<file path="src/rtl/n1_div_pkg.sv">
// Shared types and constants for the 8-bit by 4-bit restoring divider.
// Optional build macro: N1_DIV_EARLY_EXIT_EN (see n1_div_8x4.sv).
package n1_div_pkg;

    localparam int DIVIDEND_W = 8;
    localparam int DIVISOR_W  = 4;
    localparam int CNT_W      = 4;

    // Eight BUSY cycles: the counter walks 7 down to 0.
    localparam logic [CNT_W-1:0]      LAST_STEP     = 4'd7;
    localparam logic [DIVIDEND_W-1:0] DIV_ZERO_QUOT = 8'hFF;

    typedef enum logic [1:0] {
        IDLE = 2'd0,
        BUSY = 2'd1,
        DONE = 2'd2
    } state_e;

endpackage

</file>
<file path="src/rtl/n1_div_step.sv">
// One combinational restoring-division step: shift in one dividend bit,
// trial-subtract the divisor, keep the difference when it does not go negative.
module n1_div_step
    import n1_div_pkg::*;
(
    input  logic [DIVISOR_W-1:0] partial_rem,
    input  logic                 dividend_bit,
    input  logic [DIVISOR_W-1:0] divisor,
    output logic [DIVISOR_W-1:0] next_rem,
    output logic                 q_bit
);

    logic [DIVISOR_W:0] shifted;
    logic [DIVISOR_W:0] trial;
    logic               unused_hi;

    assign shifted = {partial_rem, dividend_bit};
    assign trial   = shifted - {1'b0, divisor};
    assign q_bit   = (shifted >= {1'b0, divisor});

    // partial_rem < divisor always holds, so both candidates fit in 4 bits.
    assign next_rem  = q_bit ? trial[DIVISOR_W-1:0] : shifted[DIVISOR_W-1:0];
    assign unused_hi = trial[DIVISOR_W] ^ shifted[DIVISOR_W];

endmodule

</file>
<file path="src/rtl/n1_div_8x4.sv">
// Unsigned 8-bit / 4-bit restoring divider, one quotient bit per BUSY cycle.
// Define N1_DIV_EARLY_EXIT_EN to bypass BUSY when dividend < divisor.
module n1_div_8x4
    import n1_div_pkg::*;
(
    input  logic                  clk,
    input  logic                  rst_n,
    input  logic                  in_valid,
    output logic                  in_ready,
    input  logic [DIVIDEND_W-1:0] dividend,
    input  logic [DIVISOR_W-1:0]  divisor,
    output logic                  out_valid,
    input  logic                  out_ready,
    output logic [DIVIDEND_W-1:0] quotient,
    output logic [DIVISOR_W-1:0]  remainder,
    output logic                  div_zero
);

    state_e                state_q,    state_d;
    logic [CNT_W-1:0]      cnt_q,      cnt_d;
    logic [DIVIDEND_W-1:0] dividend_q, dividend_d;
    logic [DIVISOR_W-1:0]  divisor_q,  divisor_d;
    logic [DIVIDEND_W-1:0] quot_q,     quot_d;
    logic [DIVISOR_W-1:0]  rem_q,      rem_d;
    logic                  dz_q,       dz_d;

    logic [DIVISOR_W-1:0]  step_rem;
    logic                  step_q_bit;
    logic                  accept;
    logic                  early;

    n1_div_step u_step (
        .partial_rem  (rem_q),
        .dividend_bit (dividend_q[DIVIDEND_W-1]),
        .divisor      (divisor_q),
        .next_rem     (step_rem),
        .q_bit        (step_q_bit)
    );

    assign accept = in_valid && (state_q == IDLE);

`ifdef N1_DIV_EARLY_EXIT_EN
    assign early = (dividend < {{(DIVIDEND_W-DIVISOR_W){1'b0}}, divisor});
`else
    assign early = 1'b0;
`endif

    assign in_ready  = (state_q == IDLE);
    assign out_valid = (state_q == DONE);
    assign quotient  = quot_q;
    assign remainder = rem_q;
    assign div_zero  = dz_q;

    always_ff @(posedge clk) begin
        if (!rst_n) begin
            state_q    <= IDLE;
            cnt_q      <= '0;
            dividend_q <= '0;
            divisor_q  <= '0;
            quot_q     <= '0;
            rem_q      <= '0;
            dz_q       <= 1'b0;
        end else begin
            state_q    <= state_d;
            cnt_q      <= cnt_d;
            dividend_q <= dividend_d;
            divisor_q  <= divisor_d;
            quot_q     <= quot_d;
            rem_q      <= rem_d;
            dz_q       <= dz_d;
        end
    end

    always_comb begin
        state_d    = state_q;
        cnt_d      = cnt_q;
        dividend_d = dividend_q;
        divisor_d  = divisor_q;
        quot_d     = quot_q;
        rem_d      = rem_q;
        dz_d       = dz_q;

        case (state_q)
            IDLE: begin
                if (accept) begin
                    dividend_d = dividend;
                    divisor_d  = divisor;
                    dz_d       = 1'b0;
                    cnt_d      = '0;
                    if (divisor == '0) begin
                        quot_d  = DIV_ZERO_QUOT;
                        rem_d   = dividend[DIVISOR_W-1:0];
                        dz_d    = 1'b1;
                        state_d = DONE;
                    end else if (early) begin
                        quot_d  = '0;
                        rem_d   = dividend[DIVISOR_W-1:0];
                        state_d = DONE;
                    end else begin
                        quot_d  = '0;
                        rem_d   = '0;
                        cnt_d   = LAST_STEP;
                        state_d = BUSY;
                    end
                end
            end
            BUSY: begin
                // The dividend register shifts left so its MSB always feeds the step.
                dividend_d = {dividend_q[DIVIDEND_W-2:0], 1'b0};
                quot_d     = {quot_q[DIVIDEND_W-2:0], step_q_bit};
                rem_d      = step_rem;
                if (cnt_q == '0) begin
                    state_d = DONE;
                end else begin
                    cnt_d = cnt_q - 4'd1;
                end
            end
            DONE: begin
                if (out_ready) begin
                    state_d = IDLE;
                end
            end
            default: begin
                state_d = IDLE;
            end
        endcase
    end

endmodule

</file>
<file path="config.mk">
export PLATFORM = ihp-sg13g2
export DESIGN_NAME = n1_div_8x4
export DESIGN_NICKNAME = d
export VERILOG_FILES = /design/src/rtl/n1_div_pkg.sv /design/src/rtl/n1_div_step.sv /design/src/rtl/n1_div_8x4.sv
export SDC_FILE = /design/constraint.sdc
export NUM_CORES = 1
export LEC_CHECK = 0
export ABC_CLOCK_PERIOD_IN_PS = 1100
export BUFFER_PORTS_ARGS = -buffer_cell sg13g2_buf_2
export CAP_MARGIN = 20
export CORE_ASPECT_RATIO = 2
export CORE_MARGIN = 25
export CORE_UTILIZATION = 30
export DETAILED_ROUTE_END_ITERATION = 8
export PLACE_DENSITY = 0.59
export SYNTH_ARGS = -nofsm -noshare
export SYNTH_HDL_FRONTEND = slang
export SYNTH_SLANG_ARGS = --single-unit
</file>
<file path="constraint.sdc">
create_clock -name clk -period 1.1 [get_ports clk]
set_input_delay 0 -clock clk [delete_from_list [all_inputs] [get_ports clk]]
set_output_delay 0 -clock clk [all_outputs]
set_load 0.01 [all_outputs]
</file>
==> impl_metrics.ini, run 1 <==
[status]
run_status = finished, final reports clean

[timing]
finalHoldViolCount = 0
rsz0062_at_grt = true
whs_ns = 0.0166
worst_clock_skew_ns = 0.00362
fin_crit_ns = 1.03
drv_fanout = 0
slew_headroom_pct = 90.2
fin_crit_sh_pct = 93.2
finalMaxSlewViolations = 0
fin_tns_setup_ns = 0
worstMarginPinSlew_ns = 0.246
finalSetupViolations = 0
max_freq_mhz = 975

[cts]
clk_pin_slew_ns = 0.03
cts_inserted_buffers = 9
clock-sinks = 31
root_buffer = buf_8
cts_buffer_depth = 2
ctsHtreeMaxLevel = 3
cts_tree = built
clk_latency_ns = 0.17
cts_hold_buf = 0

[yosys]
synth.area.top_cells = dfrbpq_1 47%, a21oi_1 7.9%, o21ai_1 7.9%
synth_area_mm2 = 0.00320
syn_area_per_cell_um2 = 15.5
synth_common_cells = 31 x dfrbpq_1, 31 x nand2_1, 28 x a21oi_1, 28 x o21ai_1, 13 x nor2_1
yosysWarnings = 1
synthFlopType = dfrbpq_1
synth.distinct_cells = 33
seq_area_frac_synth_pct = 47.4
yosysTopAreaCell = dfrbpq_1
post-synth-top-area-fraction_pct = 47.4
ys_ff_latch = 31
synthCells = 207

[pwr]
internal_power_w = 0.00259
power.leakage_nw = 401
p_comb_share_pct = 19.6
finalPower_w = 0.00337
ir_drop_mv = 7.86
p_per_area_mw_per_mm2 = 800
seqPwrFrac_pct = 52.8
p_sw_w = 0.000775
swShare_pct = 23.0
p_clk_share_pct = 27.6

[placed_design]
post_dp_cell_area_mm2 = 0.00381
detailed_place_hpwl_um = 6060
gp_congestion = 0.472
portBuffers = 30
dp.cells = 287

[job]
maxCapViolCount = 0

[detailed_routing]
detail-route-antenna-nets = 0
wl_metal4_um = 351
wl_metal3_um = 2440
drc = 0
wl_per_cell_um = 24.8
routed-via-count = 1725
drt_iter0_drc = 154
firstDrtPassIters = 4
vias_per_cell = 5.62
drt-metal2-wl_um = 4790
wl_um = 7620

[final_layout]
n_fill_cell = 693
layout-drive-gt1-share_pct = 25.1
diodes = 0
syn_to_final_growth_pct = 31.3
layoutNonFillerInstCount = 307
nets = 324
design_area_mm2 = 0.00420
multi_input_area_mm2 = 0.00156
seqCellArea_mm2 = 0.00153

[floorplanning]
die_area_mm2 = 0.0241
num_io_pins = 31
die_h_um = 196
initial_core_util_pct = 30.8
core_mm2 = 0.0104
tap_cells = 0
fp-row-count = 38
die_w_um = 123

[worst_setup_path]
cp-start-kind = register
path_max_fanout = 6
cp-end-kind = register
cp.required_ns = 1.13
path_class = reg -> reg
arrival_ns = 1.06

[global_route]
antenna_found_initial = 0
grt_pass1_vias = 1645
grt_overflow = 0
track_usage_pct = 4.53
grt_pass1_wl_um = 11600
grt_start_max_net_pins = 9

[min_path]
hold_path_class = in -> reg
-- what timing repair did --
| action | 4_1_cts | 5_1_grt |
|---|---|---|
| resized for setup | 1 | 25 |
| pin swaps | 1 | 1 |
| setup buffers | 3 | 7 |
| endpoints found under the setup margin | 1 | 22 |
-- cell usage in the layout, fill, tap and decap left out, types with 3 or more instances in the layout --
cell type and count:
buf_1 27, o21ai_1 28, xnor2_1 3, inv_1 9, a21oi_2 3, nand2b_2 3, buf_2 42, nor2_1 12
tiehi 31, and2_1 4, nand2_1 31, dfrbpq_1 27, nor3_1 3, a21oi_1 27, a21o_1 3, a221oi_1 7
buf_8 9, dfrbpq_2 4, nor4_2 3, mux2_1 5, nor2b_2 4
-- layout make-up --
cell class | count | share of cell area, %
multi-input cells | 153 | 37.1
flip-flops and latches | 31 | 36.3
repair buffers | 71 | 14.4
tie cells | 31 | 5.35
clock buffers | 9 | 5.05
inverters | 11 | 1.64
clock inverters | 1 | 0.129
-- power groups by stage --
stage                     clock network (W)  logic [W]  registers (W)
final                              0.000930   0.000658        0.00178
after CTS                          0.000951   0.000608        0.00177
after detailed placement                  0   0.000595        0.00178
after floorplan                           0   0.000371        0.00177
after global placement                    0   0.000596        0.00177
after global routing               0.000998   0.000732        0.00179
-- critical path, cell delays in order (launching register included) --
cell	delay (ns)
dfrbpq_2	0.21
nand2b_2	0.13
buf_1	0.08
or4_1	0.15
or3_1	0.13
and4_1	0.08
a221oi_1	0.11
-- logic make-up (layout without fill, tap and decap cells) --
| kind of cell | count (synthesis) | after routing | synth area share [%] |
|---|---|---|---|
| XOR/XNOR | 3 | 3 | 1.36 |
| other | 1 | 31 | 0.227 |
| multiplexers | 5 | 5 | 2.83 |
| AO/OA/AOI/OAI | 70 | 70 | 21.8 |
| AND/OR/NAND/NOR | 75 | 75 | 20.6 |
| buffers and inverters | 22 | 92 | 5.72 |
| flip-flops | 31 | 31 | 47.4 |
-- state kept, by name, summed over array words and instances (netlist names) --
register and count:
dividend_q 8, divisor_q 4, quotient 8, remainder 4, div_zero 1, state_q 2, cnt_q 4
-- metrics by stage --
step                setup WS [ns]  utilization, %
floorplan                  0.0141               -
global placement          -0.0140            36.6
detailed placement        -0.0403            36.6
CTS                      0.000208            38.9
global route             -0.00413            40.4
finish                     0.0747            40.4
-- path summary, 6_finish.rpt --
path	from	to	slack, ns	cells after the start
worst min register to register	dividend_q[0]	dividend_q[0]	0.29	2
worst max register to register	state_q[1]	remainder[3]	0.07	6
worst max-delay path	state_q[1]	remainder[3]	0.07	6
worst min-delay path	divisor[0]	divisor_q[0]	0.02	3
-- metal layers --
metal	global-route usage (%)	up-vias	share of wire, %
Metal1	-	927	-
Metal2	14.0	740	63
Metal3	5.11	54	32
Metal4	0.171	4	4.6
Metal5	0	-	0.46
No activity file was read; power rests on OpenSTA's default activity.
==> inputs of run 2 (changes only) <==
--- a/config.mk
+++ b/config.mk
@@ -12,7 +12,9 @@
 export CORE_MARGIN = 25
 export CORE_UTILIZATION = 30
 export DETAILED_ROUTE_END_ITERATION = 8
+export HOLD_SLACK_MARGIN = 0.06
 export PLACE_DENSITY = 0.59
 export SYNTH_ARGS = -nofsm -noshare
 export SYNTH_HDL_FRONTEND = slang
+export SYNTH_HIERARCHICAL = 1
 export SYNTH_SLANG_ARGS = --single-unit
==> impl_metrics.ini, run 2 <==
[yosys]
ys_ff_latch = 31
yosysWarnings = 4
synthCells = 204
synth_area_mm2 = 0.00321
yosys.area_share.simple_pct = 24.4
synth-xor-area-share_pct = 1.81
synth.area.top_cells = dfrbpq_1 47%, a21oi_1 8.5%, nor2_1 5.7%
synth_common_cells = 31 x dfrbpq_1, 30 x a21oi_1, 25 x nor2_1
synth_compound_area_share_pct = 17.0
synthMuxAreaShare_pct = 5.15
seq_area_frac_synth_pct = 47.3
synth_most_common_cell = dfrbpq_1
yosysTopAreaCell = dfrbpq_1
synthFlopType = dfrbpq_1
post-synth-top-area-fraction_pct = 47.3
synth.distinct_cells = 30
synth_comb_area_leader = simple AND/OR/NAND/NOR gates
syn_area_per_cell_um2 = 15.7

[final_layout]
final_common_cell = buf_2
layout_common_cells = 36 x buf_2, 31 x buf_1, 31 x tiehi
design_area_mm2 = 0.00433
diodes = 0
multi_input_area_mm2 = 0.00157
seqCellArea_mm2 = 0.00152
layout-drive-gt1-share_pct = 20.4
syn_to_final_growth_pct = 35.0
layoutNonFillerInstCount = 313
n_fill_cell = 691
nets = 324

[min_path]
whs_path_depth = 4
hold_path_class = in -> reg

[cts]
cts_tree = built
clock-sinks = 31
root_buffer = buf_8
clk_pin_slew_ns = 0.03
clk_latency_ns = 0.17
ctsHtreeMaxLevel = 3
cts_buffer_depth = 2
cts_inserted_buffers = 9

[global_route]
grt_start_max_net_pins = 9
grt_overflow = 0
grt_pass1_wl_um = 11100
grt.metal2_usage_pct = 12.6
grt_pass1_vias = 1721
grt_util_metal4_pct = 0
grtUsagemetal3_pct = 5.26
track_usage_pct = 4.25
busiest_layer = Metal2
antenna_found_initial = 0

[timing]
fin_crit_ns = 1.22
fin_crit_sh_pct = 111
worstMarginPinSlew_ns = 0.312
worst_clock_skew_ns = 0.00133
finalMaxSlewViolations = 0
finalSetupViolations = 4
finalHoldViolCount = 0
max_freq_mhz = 817
rsz0062_at_grt = true
drv_fanout = 0
fin_ws_ns = -0.124
slew_headroom_pct = 87.6
fin_tns_setup_ns = -0.257

[pwr]
swShare_pct = 22.7
p_comb_share_pct = 22.3
seqPwrFrac_pct = 49.9
power.leakage_nw = 394
p_clk_share_pct = 27.8
p_per_area_mw_per_mm2 = 836
internal_power_w = 0.00280
p_sw_w = 0.000823
ir_drop_mv = 8.09

[detailed_routing]
drc = 0
vias_per_cell = 5.46
wl_per_cell_um = 22.7
detail-route-antenna-nets = 0
firstDrtPassIters = 4
drt_iter0_drc = 63
wl_um = 7100
routed-via-count = 1710

[placed_design]
detailed_place_hpwl_um = 5660
portBuffers = 30
post_dp_cell_area_mm2 = 0.00388
dp.cells = 286
gp_congestion = 0.479

[job]
maxCapViolCount = 0

[worst_setup_path]
worst-path-buf-inv = 1
cp-start-kind = register
path_max_fanout = 2
arrival_ns = 1.27
cp-end-kind = register
worst-path-stages = 9
cpMostUsedCell = nor2b_2
ff2ff_setup_slack_ns = -0.12
critPathSlowestCell = dfrbpq_1
path_class = reg -> reg
reg2reg_depth = 9
cp.required_ns = 1.15
critical-path-max-stage-delay_ns = 0.17
cp_cell_sequence = nor2b_2 -> o21ai_1 -> buf_1 -> xnor2_1 -> nor2b_2 -> a21oi_2 -> nand2b_1 -> a221oi_1 -> nor2_1
critPathTopFamily = compound AO/OA/AOI/OAI gates

[floorplanning]
num_io_pins = 31
die_h_um = 196
initial_core_util_pct = 30.8
die_w_um = 123
tap_cells = 0
core_mm2 = 0.0104
fp-row-count = 38
die_area_mm2 = 0.0242

[status]
violations = setup timing
run_status = complete, but fails checks
## run 2: cell count changes after synthesis, moves of 3 or more
cell      before  now
or2_1          0    4
a21o_1         3    0
nor2b_1        4    7
o21ai_1       28   16
mux2_1         5    8
nor3_1         5    8
nand2_1       31   15
buf_4          4    0
inv_1         10    4
nand2b_1       3   15
a22oi_1        2    5
nor2_1        13   25
a221oi_1       7    4
## run 2: what timing repair did
item                       in CTS  in global routing
setup buffers                   0                  3
hold buffers                    7                  1
hold endpoints to repair        8                  1
resized for setup               0                 10
pin swaps                       1                  7
setup endpoints to repair       4                 15
## run 2: worst paths after layout
path | start | endpoint
max reg2reg | divisor_q[0] | remainder[2]
min | divisor[1] | div_zero
max | divisor_q[0] | remainder[2]
min reg2reg | cnt_q[3] | cnt_q[3]
## run 2: area by class of cell
cell class | instances | area share (%)
timing repair buffer | 73 | 16.7
sequential | 31 | 35.2
multi-input combinational | 158 | 36.4
tie | 31 | 5.19
clock buffer | 15 | 5.91
clock inverter | 1 | 0.126
inverter | 4 | 0.503
## run 2: worst reg2reg max path: cells and delay by family (launching register included)
family | cells | stage delay, ns
compound gates | 3 | 0.37
simple gates | 4 | 0.35
flops | 1 | 0.17
buf+inv | 1 | 0.11
xor+xnor | 1 | 0.10
## run 2: layer usage
| layer | routed length (um) | up-vias |
|---|---|---|
| Metal4 | 133 | 0 |
| Metal1 | - | 917 |
| Metal5 | 0 | - |
| Metal2 | 4410 | 766 |
| Metal3 | 2560 | 27 |
## run 2: power by group through the flow
stage	clock (W)	combinational, W	sequential (W)
finish	0.00101	0.000809	0.00181
global route	0.00109	0.000898	0.00182
CTS	0.00104	0.000783	0.00180
detailed placement	0	0.000764	0.00182
global placement	0	0.000761	0.00181
floorplan	0	0.000489	0.00182
## run 2: cells by family (layout without fill, tap and decap cells)
kind of cell | Yosys count | after routing
AOI/OAI and AO/OA | 56 | 56
xor gates and xnor gates | 4 | 4
buffers and inverters | 14 | 93
DFF | 31 | 31
muxes | 9 | 9
other | 1 | 31
and+or+nand+nor | 89 | 89
## run 2: stage by stage
| step | util, % | setup WS (ns) | hold slack [ns] | total power, W |
|---|---|---|---|---|
| detailed placement | 37.3 | -0.0990 | 0.191 | 0.00258 |
| floorplan | - | -0.00328 | 0.0850 | 0.00231 |
| global route | 41.6 | -0.172 | 0.0856 | 0.00381 |
| CTS | 40.9 | -0.103 | 0.0606 | 0.00362 |
| global placement | 37.3 | -0.0861 | 0.184 | 0.00257 |
| finish | 41.6 | -0.124 | 0.0901 | 0.00362 |
==> inputs of run 3 (changes only) <==
--- a/config.mk
+++ b/config.mk
@@ -8,12 +8,11 @@
 export ABC_CLOCK_PERIOD_IN_PS = 1100
 export BUFFER_PORTS_ARGS = -buffer_cell sg13g2_buf_2
 export CAP_MARGIN = 20
-export CORE_ASPECT_RATIO = 2
 export CORE_MARGIN = 25
-export CORE_UTILIZATION = 30
+export CORE_UTILIZATION = 50
 export DETAILED_ROUTE_END_ITERATION = 8
 export HOLD_SLACK_MARGIN = 0.06
-export PLACE_DENSITY = 0.59
+export PLACE_DENSITY = 0.84
 export SYNTH_ARGS = -nofsm -noshare
 export SYNTH_HDL_FRONTEND = slang
 export SYNTH_HIERARCHICAL = 1
==> impl_metrics.ini, run 3 (same netlist as run 2, synthesis figures left out) <==
[placed_design]
post-place-ws_ns = -0.0651
detailed_place_hpwl_um = 5230
post_dp_cell_area_mm2 = 0.00386
gp_congestion = 0.479
portBuffers = 30

[cts]
clk_latency_ns = 0.22
root_buffer = buf_4
cts_inserted_buffers = 9
ctsHtreeMaxLevel = 3
cts_buffer_depth = 2
cts_tree = built
clock-sinks = 31
clk_pin_slew_ns = 0.04

[floorplanning]
num_io_pins = 31
die_w_um = 130
core_mm2 = 0.00599
initial_core_util_pct = 53.6
die_h_um = 130
tap_cells = 0
fp-row-count = 20
die_area_mm2 = 0.0169

[timing]
fin_crit_ns = 1.20
finalHoldViolCount = 0
max_freq_mhz = 833
worst_clock_skew_ns = 0.00809
finalSetupViolations = 4
fin_crit_sh_pct = 109
slew_headroom_pct = 89.3
worstMarginPinSlew_ns = 0.269
finalMaxSlewViolations = 0
fin_ws_ns = -0.100
drv_fanout = 0
rsz0062_at_grt = true

[pwr]
ir_drop_mv = 7.30
swShare_pct = 23.9
p_clk_share_pct = 19.9
p_sw_w = 0.000781
seqPwrFrac_pct = 55.0
power.leakage_nw = 131
internal_power_w = 0.00249
p_per_area_mw_per_mm2 = 758
p_comb_share_pct = 25.1

[detailed_routing]
routed-via-count = 1761
wl_per_cell_um = 21.5
vias_per_cell = 5.54
detail-route-antenna-nets = 0
firstDrtPassIters = 4
drc = 0
wl_um = 6850
drt_iter0_drc = 146

[final_layout]
n_fill_cell = 285
final_common_cell = buf_2
layout_common_cells = 36 x buf_2, 32 x buf_1, 31 x tiehi
seqCellArea_mm2 = 0.00152
layout-drive-gt1-share_pct = 20.1
multi_input_area_mm2 = 0.00158
nets = 329
design_area_mm2 = 0.00431
diodes = 0
syn_to_final_growth_pct = 34.4

[global_route]
grt_pass1_vias = 1724
track_usage_pct = 5.50
antenna_found_initial = 0
grt_overflow = 0
grt_pass1_wl_um = 10600
grt_start_max_net_pins = 9

[worst_setup_path]
cp-end-kind = register
cp-start-kind = register
critPathSlowestCell = dfrbpq_2
path_class = reg -> reg
arrival_ns = 1.31
startpoint = divisor_q[1]
reg2reg_depth = 8
critical-path-max-stage-delay_ns = 0.19
cp_cell_sequence = nor2b_2 -> o21ai_1 -> a21oi_2 -> mux2_2 -> nand4_1 -> nand2b_1 -> a221oi_1 -> nor2_1
path_max_fanout = 3
critPathCapture = remainder[0]
r2r-start = divisor_q[1]
cp.required_ns = 1.20
rr_endpoint = remainder[0]
ff2ff_setup_slack_ns = -0.10

[min_path]
hp-start = dividend[6]
hold_path_class = in -> reg

[status]
run_status = complete, but fails checks
violations = setup timing

[job]
maxCapViolCount = 0
-- run 3: cell types whose count changed in the layout (fill, tap and decap cells not counted), sizes merged --
cell	before	now
dlygate4sd3	8	13
-- run 3: how the worst min path moves through the flow --
stage | end | slack, ns | depth (start not counted)
after floorplan | state_q[0] | 0.09 | 2
after global placement | state_q[0] | 0.18 | 3
after detailed placement | state_q[0] | 0.18 | 3
after CTS | dividend_q[6] | 0.07 | 4
after global routing | dividend_q[6] | 0.07 | 4
final | dividend_q[6] | 0.08 | 4
-- run 3: power groups by stage --
| stage | combinational (W) | clock, W | sequential (W) |
|---|---|---|---|
| floorplan | 0.000489 | 0 | 0.00182 |
| global placement | 0.000727 | 0 | 0.00180 |
| detailed placement | 0.000747 | 0 | 0.00181 |
| CTS | 0.000786 | 0.000659 | 0.00179 |
| global route | 0.000898 | 0.000713 | 0.00181 |
| finish | 0.000822 | 0.000650 | 0.00180 |
-- run 3: area by class of cell --
type	count	area share [%]
Clock buffer	15	4.04
Clock inverter	1	0.126
Inverter	4	0.505
Multi-Input combinational cell	158	36.7
Sequential cell	31	35.3
Tie cell	31	5.22
Timing Repair Buffer	78	18.1
-- run 3: through the flow --
step / hold slack (ns) / TNS [ns] / instances / util (%) / power (W)
6_report: 0.0760 / -0.211 / 318 / 72.0 / 0.00327
5_1_grt: 0.0714 / -0.641 / 318 / 72.0 / 0.00342
4_1_cts: 0.0669 / -0.174 / 316 / 70.9 / 0.00324
3_5_place_dp: 0.183 / -0.132 / 287 / 64.5 / 0.00256
3_3_place_gp: 0.179 / -0.0139 / 287 / 64.5 / 0.00253
2_1_floorplan: 0.0850 / -0.00328 / 234 / - / 0.00231
-- run 3: layer usage --
metal	part of all wire, %	vias to the layer above	wire length, um	GRT usage, %
Metal1	-	925	-	-
Metal2	56	782	3820	14.2
Metal3	42	52	2850	8.50
Metal4	2.4	2	167	0
Metal5	0.16	-	11	0
-- run 3: repair_timing --
item                       CTS  global route
hold endpoints to repair    13             1
setup buffers                1             2
pin swaps                    4             2
hold buffers                12             1
resized for setup            1             9
setup endpoints to repair    4             9
-- run 3: worst max-delay path: cells and delay by family (launching register included) --
family | cells | cell delay (ns)
AOI/OAI and AO/OA | 3 | 0.40
DFF | 1 | 0.19
and+or+nand+nor | 4 | 0.33
muxes | 1 | 0.16
